--- config.mk ---
export PLATFORM = ihp-sg13g2
export DESIGN_NAME = conv_window_sequencer_flat
export DESIGN_NICKNAME = d
export VERILOG_FILES = /design/src/rtl/conv_window_sequencer_pkg.sv /design/src/rtl/conv_window_sequencer_if.sv /design/src/rtl/conv_window_sequencer_mac_accum.sv /design/src/rtl/conv_window_sequencer.sv /design/src/flat_wrapper.sv
export SDC_FILE = /design/constraint.sdc
export NUM_CORES = 1
export LEC_CHECK = 0
export BUFFER_PORTS_ARGS = -buffer_cell sg13g2_buf_4
export CELL_PAD_IN_SITES_DETAIL_PLACEMENT = 1
export CELL_PAD_IN_SITES_GLOBAL_PLACEMENT = 1
export CORE_AREA = 35 35 234 158
export DETAILED_ROUTE_END_ITERATION = 10
export DIE_AREA = 0 0 269 193
export HOLD_SLACK_MARGIN = 0.1
export PLACE_DENSITY_LB_ADDON = 0.1
export SYNTH_ARGS = -nofsm -noshare
export SYNTH_HDL_FRONTEND = slang
export SYNTH_HIERARCHICAL = 1
export SYNTH_SLANG_ARGS = --single-unit
--- constraint.sdc ---
create_clock -name clk -period 5.7 [get_ports clk]
set_clock_uncertainty 0.2 [all_clocks]
set_input_delay 1.14 -clock clk [delete_from_list [all_inputs] [get_ports clk]]
set_output_delay 1.14 -clock clk [all_outputs]
set_load 0.05 [all_outputs]
--- src/rtl/conv_window_sequencer_pkg.sv ---
// Shared types and widths for the convolution window sequencer.
package conv_seq_pkg;

    typedef enum logic [1:0] {
        IDLE  = 2'd0,
        ISSUE = 2'd1,
        DRAIN = 2'd2,
        DONE  = 2'd3
    } seq_state_t;

    localparam int PIX_W  = 8;
    localparam int IDX_W  = 4;
    localparam int PROD_W = 16;

    // True when an index sits on the last position of a window edge of length size.
    function automatic logic idx_last(input logic [IDX_W-1:0] idx, input logic [IDX_W-1:0] size);
        return idx == (size - {{(IDX_W-1){1'b0}}, 1'b1});
    endfunction

endpackage

--- src/rtl/conv_window_sequencer_if.sv ---
// Handshake and data bundle between the sequencer, its indexer and the downstream stage.
interface conv_window_sequencer_if
    import conv_seq_pkg::*;
#(
    parameter int ACC_W = 24
) ();

    logic               start;
    logic               start_ready;
    logic               abort;
    logic [IDX_W-1:0]   cur_x;
    logic [IDX_W-1:0]   cur_y;
    logic               en_strobe;
    logic [PIX_W-1:0]   pixel_v;
    logic [PIX_W-1:0]   kernel_v;
    logic [ACC_W-1:0]   result;
    logic [PIX_W-1:0]   norm_pixel;
    logic               result_valid;
    logic               result_ready;
    logic               busy;

    // Sequencer side.
    modport slave (
        input  start, abort, pixel_v, kernel_v, result_ready,
        output start_ready, cur_x, cur_y, en_strobe, result, norm_pixel, result_valid, busy
    );

    // Scheduler / indexer / downstream side.
    modport master (
        output start, abort, pixel_v, kernel_v, result_ready,
        input  start_ready, cur_x, cur_y, en_strobe, result, norm_pixel, result_valid, busy
    );

endinterface

--- src/rtl/conv_window_sequencer_mac_accum.sv ---
// Multiply-accumulate register: acc += a*b when en, cleared to zero by clear.
module mac_accum
    import conv_seq_pkg::*;
#(
    parameter int ACC_W = 24
) (
    input  logic             clk,
    input  logic             n_rst,
    input  logic             clear,
    input  logic             en,
    input  logic [PIX_W-1:0] a,
    input  logic [PIX_W-1:0] b,
    output logic [ACC_W-1:0] acc
);

    logic [PROD_W-1:0] prod;
    logic [ACC_W-1:0]  acc_reg;

    // 8x8 unsigned product always fits 16 bits; zero-extended before the add.
    assign prod = PROD_W'(a) * PROD_W'(b);
    assign acc  = acc_reg;

    // Accumulator register; clear wins over a simultaneous enable.
    always_ff @(posedge clk or negedge n_rst) begin
        if (!n_rst) begin
            acc_reg <= '0;
        end else if (clear) begin
            acc_reg <= '0;
        end else if (en) begin
            acc_reg <= acc_reg + ACC_W'(prod);
        end
    end

endmodule

--- src/rtl/conv_window_sequencer.sv ---
// Walks a SIZE x SIZE window through the indexer, accumulates the returned
// pixel*weight pairs and offers the sum on a valid/ready output.
module conv_window_sequencer
    import conv_seq_pkg::*;
#(
    parameter logic [3:0] SIZE         = 4'd3,
    parameter int         ACC_W        = 24,
    parameter int         RESULT_SHIFT = 4
) (
    input  logic                    clk,
    input  logic                    n_rst,
    conv_window_sequencer_if.slave  bus
);

    seq_state_t        state_reg, state_next;
    logic [IDX_W-1:0]  x_reg, x_next;
    logic [IDX_W-1:0]  y_reg, y_next;
    logic              acc_en_reg;
    logic              acc_clear;
    logic              en_strobe;
    logic [ACC_W-1:0]  acc;
    logic [ACC_W-1:0]  shifted;

    // Indexer strobes throughout ISSUE; its data comes back one cycle later.
    assign en_strobe = (state_reg == ISSUE);

    // State, index counters and the delayed strobe that qualifies returning data.
    always_ff @(posedge clk or negedge n_rst) begin
        if (!n_rst) begin
            state_reg  <= IDLE;
            x_reg      <= '0;
            y_reg      <= '0;
            acc_en_reg <= 1'b0;
        end else begin
            state_reg  <= state_next;
            x_reg      <= x_next;
            y_reg      <= y_next;
            acc_en_reg <= en_strobe & ~bus.abort;
        end
    end

    // Next-state and index stepping; abort overrides everything else.
    always_comb begin
        state_next = state_reg;
        x_next     = x_reg;
        y_next     = y_reg;
        acc_clear  = 1'b0;
        if (bus.abort) begin
            state_next = IDLE;
            x_next     = '0;
            y_next     = '0;
        end else begin
            case (state_reg)
                IDLE: begin
                    if (bus.start) begin
                        state_next = ISSUE;
                        acc_clear  = 1'b1;
                        x_next     = '0;
                        y_next     = '0;
                    end
                end
                ISSUE: begin
                    if (idx_last(x_reg, SIZE)) begin
                        x_next = '0;
                        if (idx_last(y_reg, SIZE)) begin
                            y_next     = '0;
                            state_next = DRAIN;
                        end else begin
                            y_next = y_reg + 4'd1;
                        end
                    end else begin
                        x_next = x_reg + 4'd1;
                    end
                end
                DRAIN: begin
                    // The last pair arrives in this cycle and is folded in on this edge.
                    state_next = DONE;
                end
                DONE: begin
                    if (bus.result_ready) begin
                        state_next = IDLE;
                    end
                end
                default: begin
                    state_next = IDLE;
                end
            endcase
        end
    end

    mac_accum #(
        .ACC_W (ACC_W)
    ) u_mac (
        .clk   (clk),
        .n_rst (n_rst),
        .clear (acc_clear),
        .en    (acc_en_reg & ~bus.abort),
        .a     (bus.pixel_v),
        .b     (bus.kernel_v),
        .acc   (acc)
    );

    assign shifted = acc >> RESULT_SHIFT;

    // Output decode: handshake flags from state, normalised pixel saturates at 255.
    always_comb begin
        bus.start_ready  = (state_reg == IDLE);
        bus.busy         = (state_reg != IDLE);
        bus.result_valid = (state_reg == DONE);
        bus.en_strobe    = en_strobe;
        bus.cur_x        = x_reg;
        bus.cur_y        = y_reg;
        bus.result       = acc;
        bus.norm_pixel   = (shifted > ACC_W'(255)) ? 8'hFF : shifted[PIX_W-1:0];
    end

endmodule

--- src/flat_wrapper.sv ---
// flat-port wrapper written by rule: the top's interface ports become plain ports
module conv_window_sequencer_flat import conv_seq_pkg::*;
#(
    parameter logic [3:0] SIZE         = 4'd3,
    parameter int         ACC_W        = 24,
    parameter int         RESULT_SHIFT = 4
)
  (clk, n_rst, bus_start, bus_abort, bus_pixel_v, bus_kernel_v, bus_result_ready, bus_start_ready, bus_cur_x, bus_cur_y, bus_en_strobe, bus_result, bus_norm_pixel, bus_result_valid, bus_busy);
  conv_window_sequencer_if #(.ACC_W(ACC_W)) bus_i ();
  input  logic clk;
  input  logic n_rst;
  input wire logic [$bits(bus_i.start)-1:0] bus_start;
  input wire logic [$bits(bus_i.abort)-1:0] bus_abort;
  input wire logic [$bits(bus_i.pixel_v)-1:0] bus_pixel_v;
  input wire logic [$bits(bus_i.kernel_v)-1:0] bus_kernel_v;
  input wire logic [$bits(bus_i.result_ready)-1:0] bus_result_ready;
  output wire logic [$bits(bus_i.start_ready)-1:0] bus_start_ready;
  output wire logic [$bits(bus_i.cur_x)-1:0] bus_cur_x;
  output wire logic [$bits(bus_i.cur_y)-1:0] bus_cur_y;
  output wire logic [$bits(bus_i.en_strobe)-1:0] bus_en_strobe;
  output wire logic [$bits(bus_i.result)-1:0] bus_result;
  output wire logic [$bits(bus_i.norm_pixel)-1:0] bus_norm_pixel;
  output wire logic [$bits(bus_i.result_valid)-1:0] bus_result_valid;
  output wire logic [$bits(bus_i.busy)-1:0] bus_busy;
  assign bus_i.start = bus_start;
  assign bus_i.abort = bus_abort;
  assign bus_i.pixel_v = bus_pixel_v;
  assign bus_i.kernel_v = bus_kernel_v;
  assign bus_i.result_ready = bus_result_ready;
  assign bus_start_ready = bus_i.start_ready;
  assign bus_cur_x = bus_i.cur_x;
  assign bus_cur_y = bus_i.cur_y;
  assign bus_en_strobe = bus_i.en_strobe;
  assign bus_result = bus_i.result;
  assign bus_norm_pixel = bus_i.norm_pixel;
  assign bus_result_valid = bus_i.result_valid;
  assign bus_busy = bus_i.busy;
  conv_window_sequencer #(.SIZE(SIZE), .ACC_W(ACC_W), .RESULT_SHIFT(RESULT_SHIFT)) u_core (.clk(clk), .n_rst(n_rst), .bus(bus_i));
endmodule
; ---- Word-level counts from Yosys, hierarchy flattened
; Index checks and enable logic that the tools add are counted.
[totals]
ff_bits = 35
in_bits = 21
output_inout_bits = 44
word_cells = 49
[classes]
addsub = 3
n_mul = 1
n_lt_le_gt_ge = 1
eq_ne = 9
muxes = 20
bitwise_logic = 3
n_reduce_logical = 7
[op_table]
columns = op, n
row1 = 24-bit 2-to-1 mux, 2
row2 = 24-bit by 16-bit adder with 24-bit output, 1
row3 = 4-bit 2-to-1 mux, 6
row4 = 20-bit by 8-bit > comparator with 1-bit output (second input constant), 1
row5 = 8-bit by 8-bit multiplier with 16-bit output, 1
row6 = 4-bit one-hot mux with 2 select lines, 2
row7 = 3-bit inequality test (second input constant), 4
row8 = 2-bit 2-to-1 mux, 5
row9 = 4-bit by 1-bit adder with 4-bit output (second input constant), 2
row10 = 4-bit by 2-bit equality test with 1-bit output (second input constant), 2
row11 = 8-bit 2-to-1 mux, 1
row12 = 2-bit one-hot mux with 4 select lines, 1
row13 = 2-bit equality test (second input constant), 2
row14 = 4-bit AND reduction, 1
row15 = 2-bit nonzero test, 2
row16 = 1-bit 2-to-1 mux, 3
row17 = 3-bit AND reduction, 1
row18 = 3-bit nonzero test, 1
row19 = 1-bit AND, 2
row20 = 2-bit by 1-bit equality test with 1-bit output (second input constant), 1
row21 = 2-bit zero test, 1
row22 = 2-bit AND reduction, 1
row23 = 1-bit inverter, 1

; ---- Longest topological paths before layout
; Gate-level depths: netlist of the first run.
[depth]
depth_word = 5
depth_mapped = 19
ltp_nobuf = 16

; ---- Modules after synthesis
; Netlist of the first run, hierarchy kept.
[by_module_without_submodules]
columns = module, instances, cells_per_inst, area_each_um2, seq_area_each_um2
row1 = mac_accum, 1, 683, 8031.6, 1175.7
row2 = conv_window_sequencer, 1, 87, 1297.2, 538.9

; ---- Least setup slack after synthesis of the first run
; OpenSTA, ideal clock, no wires.
[synth_timing]
kind = input -> register
startpoint = input port bus_pixel_v[1]
endpoint = register u_core.u_mac.acc_reg[23] (netlist: u_core/u_mac/acc[23])
setup_ns = 0.118
arrival_ns = 3.530
slack_ns = 1.852
stages = 17
path_buffers = 1
path_cell_list = buf_8 -> and2_1 -> a21o_1 -> a221oi_1 -> xnor2_1 -> nand4_1 -> a221oi_1 -> a21oi_2 -> nor3_2 -> o21ai_1 -> a221oi_1 -> a21oi_2 -> a221oi_1 -> o21ai_1 -> nor2_2 -> nand4_1 -> mux2_1
[synth_via]
elab_chain_cells = 4
[synth_lines]
columns = item, line_no
row1 = "start, declared", flat_wrapper.sv:14  ; input wire logic [$bits(bus_i.pixel_v)-1:0] bus_pixel_v;
row2 = 8-bit by 8-bit multiplier with 16-bit output, conv_window_sequencer_mac_accum.sv:20  ; assign prod = PROD_W'(a) * PROD_W'(b);
row3 = 24-bit by 16-bit adder with 24-bit output, conv_window_sequencer_mac_accum.sv:30  ; acc_reg <= acc_reg + ACC_W'(prod);
row4 = 24-bit 2-to-1 mux, conv_window_sequencer_mac_accum.sv:29  ; end else if (en) begin
row5 = 24-bit 2-to-1 mux, conv_window_sequencer_mac_accum.sv:27  ; end else if (clear) begin
row6 = "end signal, assigned", conv_window_sequencer_mac_accum.sv:30
row7 = "end, declared", conv_window_sequencer_mac_accum.sv:17  ; logic [ACC_W-1:0] acc_reg;
; No other way between the ends. The select of a mux whose other input is x is not followed.
; A chain may end at the register's enable or synchronous reset.

; ---- Final worst setup path of the first run
[layout_timing]
startpoint = input port bus_pixel_v[2]
endpoint = register u_core.u_mac.acc_reg[23] (netlist: u_core/u_mac/acc[23])
; The elaborated chain is that of the path after synthesis.

==> metrics, run 1 <==
outcome completed; CP Buf/Inv Count 3; nets 872; Synth area leaders dfrbpq_1 18%, xnor2_1 16%, nand2_1 7.6%; setup TNS 0 ps; Vias/cell 6.33; total grt overflow 0; Slew Limit Fails 0; critical path depth 18; CTS tree built; Power Density 184 nW/um2; drt first-iter violations 251; DR WL/cell 28.0 um; worst hold path type reg -> reg; simple-gate share of the synthesized area 0.304; cts repair resizes 0; R2R cell count 16; Worst path slowest cell xnor2_1; post-synthesis mux area share 0.0233; Total Routing Usage GR 0.0601; Tapcells 0; wirelength, routed 23900 um; Antenna Cells 0; Synth Instances 770; # Post-CTS Setup Buffers 0; flops & latches, synth 35; Slew @ Worst Pin 473 ps; Compound-Gate Fraction of Synth Area 0.198; Cells after DPL 840; gpl congestion 0.487; RSZ-0062 raised after global routing false; residual DRC count 0; Setup Viol. Count Final 0; most frequent CP cell a221oi_1; Largest delay share family, worst path compound AO/OA/AOI/OAI gates; minimum clock period 4460 ps; Metal2 WL 13200 um; synthesized area per cell 12.1 um2; Area Overhead vs Synth 10.5%; combinational family with the most area after synthesis simple AND/OR/NAND/NOR gates; core area ~23000 um2; Reg area 1710 um2; Die Y 193 um; Root Driver buf_8; pin count of the biggest net entering global routing 9; synthesized area 9330 um2; period utilization 0.782; Metal4 wire len 379 um; max-fanout violation count 0; DRT antenna net count 0; multi-input logic area 6890 um2; layout cell share with drive strength beyond 1 0.111; Metal3 WL post-DR 10400 um; Clock Tree Buf Depth 2; worst skew pair latency 170 ps; Total Power roughly 1.9 mW; dominant cell type by area after synthesis dfrbpq_1; max_slew headroom 0.812; Hold Fails Final Rpt 0; Fmax between 200 and 250 MHz; post-route cell area 10300 um2; Netlist cell types 38; Vias about 5400; DP HPWL 20400 um; final std cells w/o fill 854; I/O pin count 65; Yosys top cell area share 0.184; max reg flops 24; 1st-pass router iterations 4; VDD IR max 9.55 mV; Ys Warns 5; most common flop cell mapped by yosys dfrbpq_1; Synthesized Nets 791; crit path cell chain buf_4, buf_1, buf_1, nand2_1, xnor2_1, xnor2_1, nand4_1, a221oi_1, a21oi_2, nor3_2, o21ai_1, a221oi_1, a21oi_2, a221oi_1, o21ai_1, nor2_2, nand4_1, mux2_1; Port Buffers 64; row cnt 31; CP Class in -> reg; H-tree depth 3; max-cap violation count 0; CP max stage delay 310 ps; placed cell areas 10100 um2; sequential-to-total area share from yosys stat 0.184; Crit Path Max Fanout 8; CP startpoint kind input pin; Die Wd around 270 um; total CTS buffers 9; worst hold slack 162 ps; Leakage 767 nW; most frequent cells in the layout 104 x xnor2_1, 98 x nand2_1, 66 x o21ai_1, 64 x buf_4; crit path DAT 4310 ps; CTS sink cnt 35; hold_buf cts 0; FILL cells about 1800; vias in the first global route 5661; Clk pin slew, worst setup/hold paths ~30 ps; CP required 5550 ps; die footprint approximately 52000 um2; most common cell after layout, fill and taps aside xnor2_1; initial antenna violation count 0; first-pass GRT wire length 37900 um; XOR/XNOR Fraction of Synth Area 0.213; Min-Delay Path Depth 2; Setup crit end kind flop; Initial Util 0.401
==> power breakdown <==
group          total, mW  switching (mW)  internal, mW
clock network      0.189          0.0703         0.118
registers          0.444          0.0514         0.393
logic               1.26           0.760         0.503
total               1.90           0.882          1.01
==> stage by stage <==
stage	utilization	setup WS, ps
after floorplan	-	1850
after global placement	0.433	1230
after detailed placement	0.433	1070
after CTS	0.443	1260
after global routing	0.443	950
final	0.443	1240
==> final timing paths <==
path	end	slack, ps	startpoint
min in group asynchronous	u_core/u_mac/acc[18]	970	n_rst
min reg2reg	u_core/u_mac/acc[18]	160	u_core/u_mac/acc[18]
max in group asynchronous	u_core/u_mac/acc[4]	3490	n_rst
max reg2reg	u_core/u_mac/acc[23]	2260	u_core/u_mac/acc[1]
min	u_core/u_mac/acc[18]	160	u_core/u_mac/acc[18]
max	u_core/u_mac/acc[23]	1240	bus_pixel_v[2]
==> cells in the mapped netlist (17+ instances only) <==
| cell type | count |
|---|---|
| a21o_1 | 17 |
| a21oi_1 | 62 |
| a22oi_1 | 21 |
| dfrbpq_1 | 35 |
| inv_1 | 33 |
| nand2_1 | 98 |
| nand3_1 | 32 |
| nor2_1 | 62 |
| nor2b_1 | 22 |
| o21ai_1 | 66 |
| or2_1 | 25 |
| xnor2_1 | 104 |
| xor2_1 | 33 |
==> tightest hold or removal path: cells and delay by family (launching register included) <==
kind	cells	cell delay [ps]
DFF	1	210
xor gates and xnor gates	1	90
and+or+nand+nor	1	30
==> layout make-up <==
type | count | area share
inverter | 35 | 0.0195
sequential | 35 | 0.166
clock buffer | 9 | 0.0206
timing repair buffer | 110 | 0.122
multi-input combinational | 660 | 0.668
clock inverter | 5 | 0.00264
==> logic make-up (layout without fill, tap and decap cells) <==
group | after synthesis | after routing
flip-flops | 35 | 35
AO/OA/AOI/OAI | 183 | 183
buffers and inverters | 75 | 159
XOR/XNOR | 137 | 137
AND/OR/NAND/NOR | 328 | 328
multiplexers | 12 | 12
==> layer usage <==
metal   vias up  part of all wire  GRT usage
Metal5        -           0.00084          0
Metal4        4             0.016          0
Metal3       93              0.43     0.0962
Metal2     2504              0.55      0.150
Metal1     2801                 -          -
No activity file was read; power rests on OpenSTA's default activity.
==> run 2: changes to the inputs <==
==> constraint.sdc (replaced) <==
create_clock -name clk -period 3.6 [get_ports clk]
set_clock_uncertainty 0.2 [all_clocks]
set_input_delay 0.72 -clock clk [delete_from_list [all_inputs] [get_ports clk]]
set_output_delay 0.72 -clock clk [all_outputs]
set_load 0.05 [all_outputs]
==> metrics, run 2 (synthesized netlist as in run 1, its figures left out) <==
hold_buf cts 0 (unchanged); initial antenna violation count 0 (unchanged); Slew Limit Fails 0 (unchanged); residual DRC count 0 (unchanged); Hold Fails Final Rpt 0 (unchanged); total CTS buffers 9 (unchanged); Clock Tree Buf Depth 2 (unchanged); die footprint 51900 um2 (unchanged); most frequent CP cell xnor2_1; Die Wd 269 um (unchanged); crit path cell chain buf_4, buf_8, nand2_1, xor2_1, xnor2_1, a21o_1, a22oi_1, xnor2_1, buf_1, nand2b_1, a21o_1, xnor2_1, buf_1, nor3_2, o21ai_1, a221oi_1, o21ai_1, nor2_2, nand4_1, mux2_1; Crit Path Max Fanout 7 (-1); Vias 5949 (+10%); most frequent cells in the layout 122 x buf_1, 104 x xnor2_1, 89 x nand2_1, 66 x o21ai_1; Reg area 1710 um2 (unchanged); nets 987 (+13%); Leakage 682 nW (-11%); worst hold path type reg -> reg; Crit Reg-Reg Startpoint u_core/u_mac/acc[6]; max-cap violation count 0 (unchanged); final worst slack 52.9 ps (-1190 ps); drt first-iter violations 291 (+16%); Largest delay share family, worst path compound AO/OA/AOI/OAI gates; crit path DAT 3400 ps (-910 ps); worst skew pair latency 170 ps (about the same); minimum clock period 3550 ps; Clk pin slew, worst setup/hold paths 30 ps (about the same); Port Buffers 64 (unchanged); CP Class in -> reg; outcome completed; DR WL/cell 27.7 um (-1.1%); Initial Util 0.401 (unchanged); RSZ-0062 raised after global routing true; critical path depth 20 (+2); DRT antenna net count 0 (unchanged); Setup Viol. Count Final 0 (unchanged); Worst path slowest cell a221oi_1; crit path from bus_kernel_v[2]; Min-Delay Path Depth 1 (-1); multi-input logic area 6970 um2 (+1.2%); Root Driver buf_8; worst setup path endpoint u_core/u_mac/acc[23]; max reg flops 24 (unchanged); worst hold slack 157 ps (-5.27 ps); I/O pin count 65 (unchanged); Setup crit end kind flop; CP max stage delay 220 ps (-90 ps); CTS tree built; Power Density 286 nW/um2 (+55%); CP startpoint kind input pin; Total Routing Usage GR 0.0617 (+0.00161); Tapcells 0 (unchanged); row cnt 31 (unchanged); CP required 3450 ps (-2100 ps); FF-to-FF End u_core/u_mac/acc[23]; core area 23300 um2 (unchanged); H-tree depth 3 (unchanged); wirelength, routed 26900 um (+12%); max-fanout violation count 0 (unchanged); max_slew headroom 0.819 (+0.00720); Util after Layout 0.508 (+0.0653); layout cell share with drive strength beyond 1 0.160 (+0.0487); total grt overflow 0 (unchanged); Area Overhead vs Synth 26.8%; Slew @ Worst Pin 455 ps (-18.1 ps); DP HPWL 21500 um (+5.4%); pin count of the biggest net entering global routing 9 (unchanged); R2R cell count 17 (+1); FILL cells 1767 (-1.6%); Die Y 193 um (unchanged); dpl ws -218 ps (-1280 ps); Antenna Cells 0 (unchanged); period utilization 0.985; Fmax around 280 MHz; gpl congestion 0.483 (-0.76%); VDD IR max 7.40 mV (-22%); vias in the first global route 5832 (+3.0%); CTS sink cnt 35 (unchanged); CP Buf/Inv Count 4 (+1); r2r setup slk 460 ps (-1800 ps); Vias/cell 6.14 (-2.9%); most common cell after layout, fill and taps aside buf_1; 1st-pass router iterations 4 (unchanged); first-pass GRT wire length 38600 um (+1.9%)
run 2: cell count changes in the layout (fill, tap and decap cells not counted), sizes merged:
cell	delta
buf	+115
run 2: worst min-delay path by stage:
stage,start,to
after CTS,u_core/bus.cur_y[3],u_core/bus.cur_y[3]
after global placement,u_core/bus.cur_x[1],u_core/bus.cur_x[1]
after floorplan,u_core/state_reg[1],u_core/state_reg[0]
after detailed placement,u_core/bus.cur_y[3],u_core/bus.cur_y[3]
final,u_core/bus.cur_y[3],u_core/bus.cur_y[3]
after global routing,u_core/bus.cur_y[3],u_core/bus.cur_y[3]
run 2: stage by stage:
step	std cells	cell area [um2]	power (mW)	TNS, ps
2_1_floorplan	770	9330	2.18	0
3_3_place_gp	902	10600	2.78	0
3_5_place_dp	902	10600	2.85	-1480
4_1_cts	918	10900	3.20	0
5_1_grt	969	11800	3.63	-898
6_report	969	11800	3.38	0
run 2: what timing repair did:
action	in CTS	in global routing
setup buffers	2	53
gates resized for setup	0	76
endpoints found under the setup margin	5	8
pin swaps	2	70
hold endpoints to repair	0	0
run 2: layer usage:
| layer | share of wire | routed length, um | global-route usage | up-vias |
|---|---|---|---|---|
| Metal4 | 0.016 | 441 | 0 | 0 |
| Metal1 | - | - | - | 3032 |
| Metal5 | 0 | 0 | 0 | - |
| Metal3 | 0.42 | 11200 | 0.0980 | 97 |
| Metal2 | 0.57 | 15300 | 0.155 | 2820 |
run 2: layout make-up:
class / instances / share of cell area
Clock buffer: 9 / 0.0179
Clock inverter: 5 / 0.00230
Inverter: 35 / 0.0170
Multi-Input combinational cell: 660 / 0.589
Sequential cell: 35 / 0.145
Timing Repair Buffer: 225 / 0.228
run 2: report_power, final:
part           switching (mW)  internal, mW
Sequential             0.0836         0.622
Clock                   0.109         0.187
Combinational            1.34          1.04
Total                    1.53          1.85
==> run 3: changes to the inputs <==
--- a/config.mk
+++ b/config.mk
@@ -8,12 +8,11 @@
 export BUFFER_PORTS_ARGS = -buffer_cell sg13g2_buf_4
 export CELL_PAD_IN_SITES_DETAIL_PLACEMENT = 1
 export CELL_PAD_IN_SITES_GLOBAL_PLACEMENT = 1
-export CORE_AREA = 35 35 234 158
+export CORE_AREA = 35 35 246 165
 export DETAILED_ROUTE_END_ITERATION = 10
-export DIE_AREA = 0 0 269 193
+export DIE_AREA = 0 0 281 200
 export HOLD_SLACK_MARGIN = 0.1
 export PLACE_DENSITY_LB_ADDON = 0.1
 export SYNTH_ARGS = -nofsm -noshare
 export SYNTH_HDL_FRONTEND = slang
-export SYNTH_HIERARCHICAL = 1
 export SYNTH_SLANG_ARGS = --single-unit
==> metrics, run 3 <==
VDD IR max 3.64 mV (-51%); 1st-pass router iterations 4 (unchanged); most common cell after layout, fill and taps aside buf_1; Vias/cell 6.30 (+2.6%); CTS tree built; DP HPWL 24100 um (+12%); H-tree depth 3 (unchanged); gpl congestion 0.506 (+4.8%); Crit Path Max Fanout 8 (+1); Synthesized Nets 900 (+14%); Total Power 3.79 mW (+12%); flops & latches, synth 35 (unchanged); most frequent cells after synthesis 118 x nand2_1, 97 x xnor2_1, 76 x o21ai_1; worst setup path endpoint u_core.u_mac.acc[14]; count leader, synth nand2_1; die footprint 56200 um2 (+8.2%); sequential-to-total area share from yosys stat 0.163 (-0.0206); layout cell share with drive strength beyond 1 0.108 (-0.0517); I/O pin count 65 (unchanged); crit path cell chain buf_4, buf_1, buf_4, nand2_1, xor2_1, xnor2_1, xnor2_1, buf_1, nand4_1, nand4_1, buf_4, buf_1, nand2_1, a221oi_1, or4_1, a221oi_1, buf_2, a221oi_1, mux2_1, nor2_1; post-route cell area 11900 um2 (+0.18%); most common flop cell mapped by yosys dfrbpq_1; Tapcells 0 (unchanged); minimum clock period 3480 ps (-65.3 ps); worst skew pair latency 170 ps (about the same); period utilization 0.967 (-0.0181); CP required 3450 ps (about the same); hold_buf cts 0 (unchanged); Worst path slowest cell a221oi_1; Synth area leaders dfrbpq_1 16%, xnor2_1 13%, nand2_1 8.2%; core area 26300 um2 (+13%); max-cap violation count 0 (unchanged); DRT antenna net count 0 (unchanged); r2r setup slk 660 ps (+200 ps); first-pass GRT wire length 43900 um (+14%); Clk pin slew, worst setup/hold paths 30 ps (about the same); FF-to-FF End u_core.u_mac.acc[17]; Hold Fails Final Rpt 0 (unchanged); row cnt 33 (+6.5%); Netlist cell types 33 (-13%); Ys Warns 1 (-4); most frequent cells in the layout 116 x buf_1, 113 x nand2_1, 97 x xnor2_1, 76 x o21ai_1, 69 x nor2_1; Setup crit end kind flop; residual DRC count 0 (unchanged); Synth Instances 879 (+14%); Total Routing Usage GR 0.0646 (+0.00289); synthesized area per cell 12.0 um2 (-1.3%); vias in the first global route 6575 (+13%); dominant cell type by area after synthesis dfrbpq_1; DR WL/cell 28.4 um (+2.3%); pin count of the biggest net entering global routing 9 (unchanged); worst hold path type reg -> reg; CP Class in -> reg; Leakage 853 nW (+25%); final std cells w/o fill 1016 (+4.9%); Port Buffers 64 (unchanged); Power Density 320 nW/um2 (+12%); Yosys top cell area share 0.163 (-0.0206); CP startpoint kind input pin; crit path from bus_kernel_v[4]; wirelength, routed 28800 um (+7.2%); Fmax 287 MHz (+1.9%); total CTS buffers 9 (unchanged); CP max stage delay 200 ps (-20 ps); Die Wd 281 um (+4.5%); R2R cell count 17 (unchanged); Slew @ Worst Pin 673 ps (+218 ps); outcome completed; Vias 6401 (+7.6%); Initial Util 0.400 (-0.000917); Area Overhead vs Synth 12.8%; initial antenna violation count 0 (unchanged); CTS sink cnt 35 (unchanged); max-fanout violation count 0 (unchanged); Root Driver buf_8; Die Y 200 um (+3.6%); Setup Viol. Count Final 0 (unchanged); max_slew headroom 0.732 (-0.0870); Util after Layout 0.451 (-0.0571); placed cell areas 11300 um2 (+6.6%); Slew Limit Fails 0 (unchanged); Antenna Cells 0 (unchanged); drt first-iter violations 358 (+23%); nets 1034 (+4.8%); synthesized area 10500 um2 (+13%); total grt overflow 0 (unchanged); max reg flops 24 (unchanged); Crit Reg-Reg Startpoint u_core.u_mac.acc[5]; Clock Tree Buf Depth 2 (unchanged); crit path DAT 3330 ps (-70 ps); Cells after DPL 969 (+7.4%)
run 3: how the worst min path moves through the flow:
stage | startpoint | slack, ps | cells past startpoint | end
3_3_place_gp | u_core.u_mac.acc[4] | 120 | 2 | u_core.u_mac.acc[4]
3_5_place_dp | u_core.u_mac.acc[4] | 130 | 2 | u_core.u_mac.acc[4]
4_1_cts | u_core.u_mac.acc[4] | 130 | 2 | u_core.u_mac.acc[4]
6_report | u_core.u_mac.acc[4] | 130 | 2 | u_core.u_mac.acc[4]
5_1_grt | u_core.u_mac.acc[4] | 140 | 2 | u_core.u_mac.acc[4]
2_1_floorplan | u_core.state_reg[1] | 100 | 2 | u_core.state_reg[1]
run 3: timing repair:
action                     4_1_cts  5_1_grt
setup buffers                    0       33
gates resized for setup          0       15
setup endpoints to repair        0       12
run 3: routing by layer:
layer	global-route usage	up-vias	wire length, um
Metal1	-	3288	-
Metal2	0.154	2982	15000
Metal3	0.109	127	13200
Metal4	0.000460	4	553
Metal5	0	-	38
run 3: final cells by class:
type / instances / area (um2)
repair buffers: 199 / 2010
clock inverters: 5 / 27.2
inverters: 29 / 158
multi-input cells: 739 / 7730
flip-flops and latches: 35 / 1710
fillers: 2019 / 14400
clock buffers: 9 / 212
run 3: power breakdown:
group          switching [mW]  total (mW)  internal (mW)
clock network           0.115       0.303          0.187
logic                    1.60        2.69           1.10
registers               0.117       0.792          0.676
run 3: metrics by stage:
| stage | TNS (ps) | hold slack (ps) | setup WS [ps] |
|---|---|---|---|
| finish | 0 | 128 | 118 |
| global route | -245 | 144 | -48.0 |
| floorplan | 0 | 99.3 | 296 |
| detailed placement | -248 | 126 | -66.2 |
| CTS | 0 | 133 | 112 |
| global placement | 0 | 119 | 44.8 |
run 3: worst max-delay path: cells and delay by family:
family                 cells  cell delay [ps]
AND/OR/NAND/NOR            6              610
XOR/XNOR                   3              520
multiplexers               1              200
AO/OA/AOI/OAI              3              440
buffers and inverters      7              850
run 3: cells by family after synthesis:
| group | synth area share |
|---|---|
| simple gates | 0.316 |
| compound gates | 0.204 |
| xor+xnor | 0.177 |
| buf+inv | 0.106 |
| flops | 0.163 |
| mux | 0.0345 |
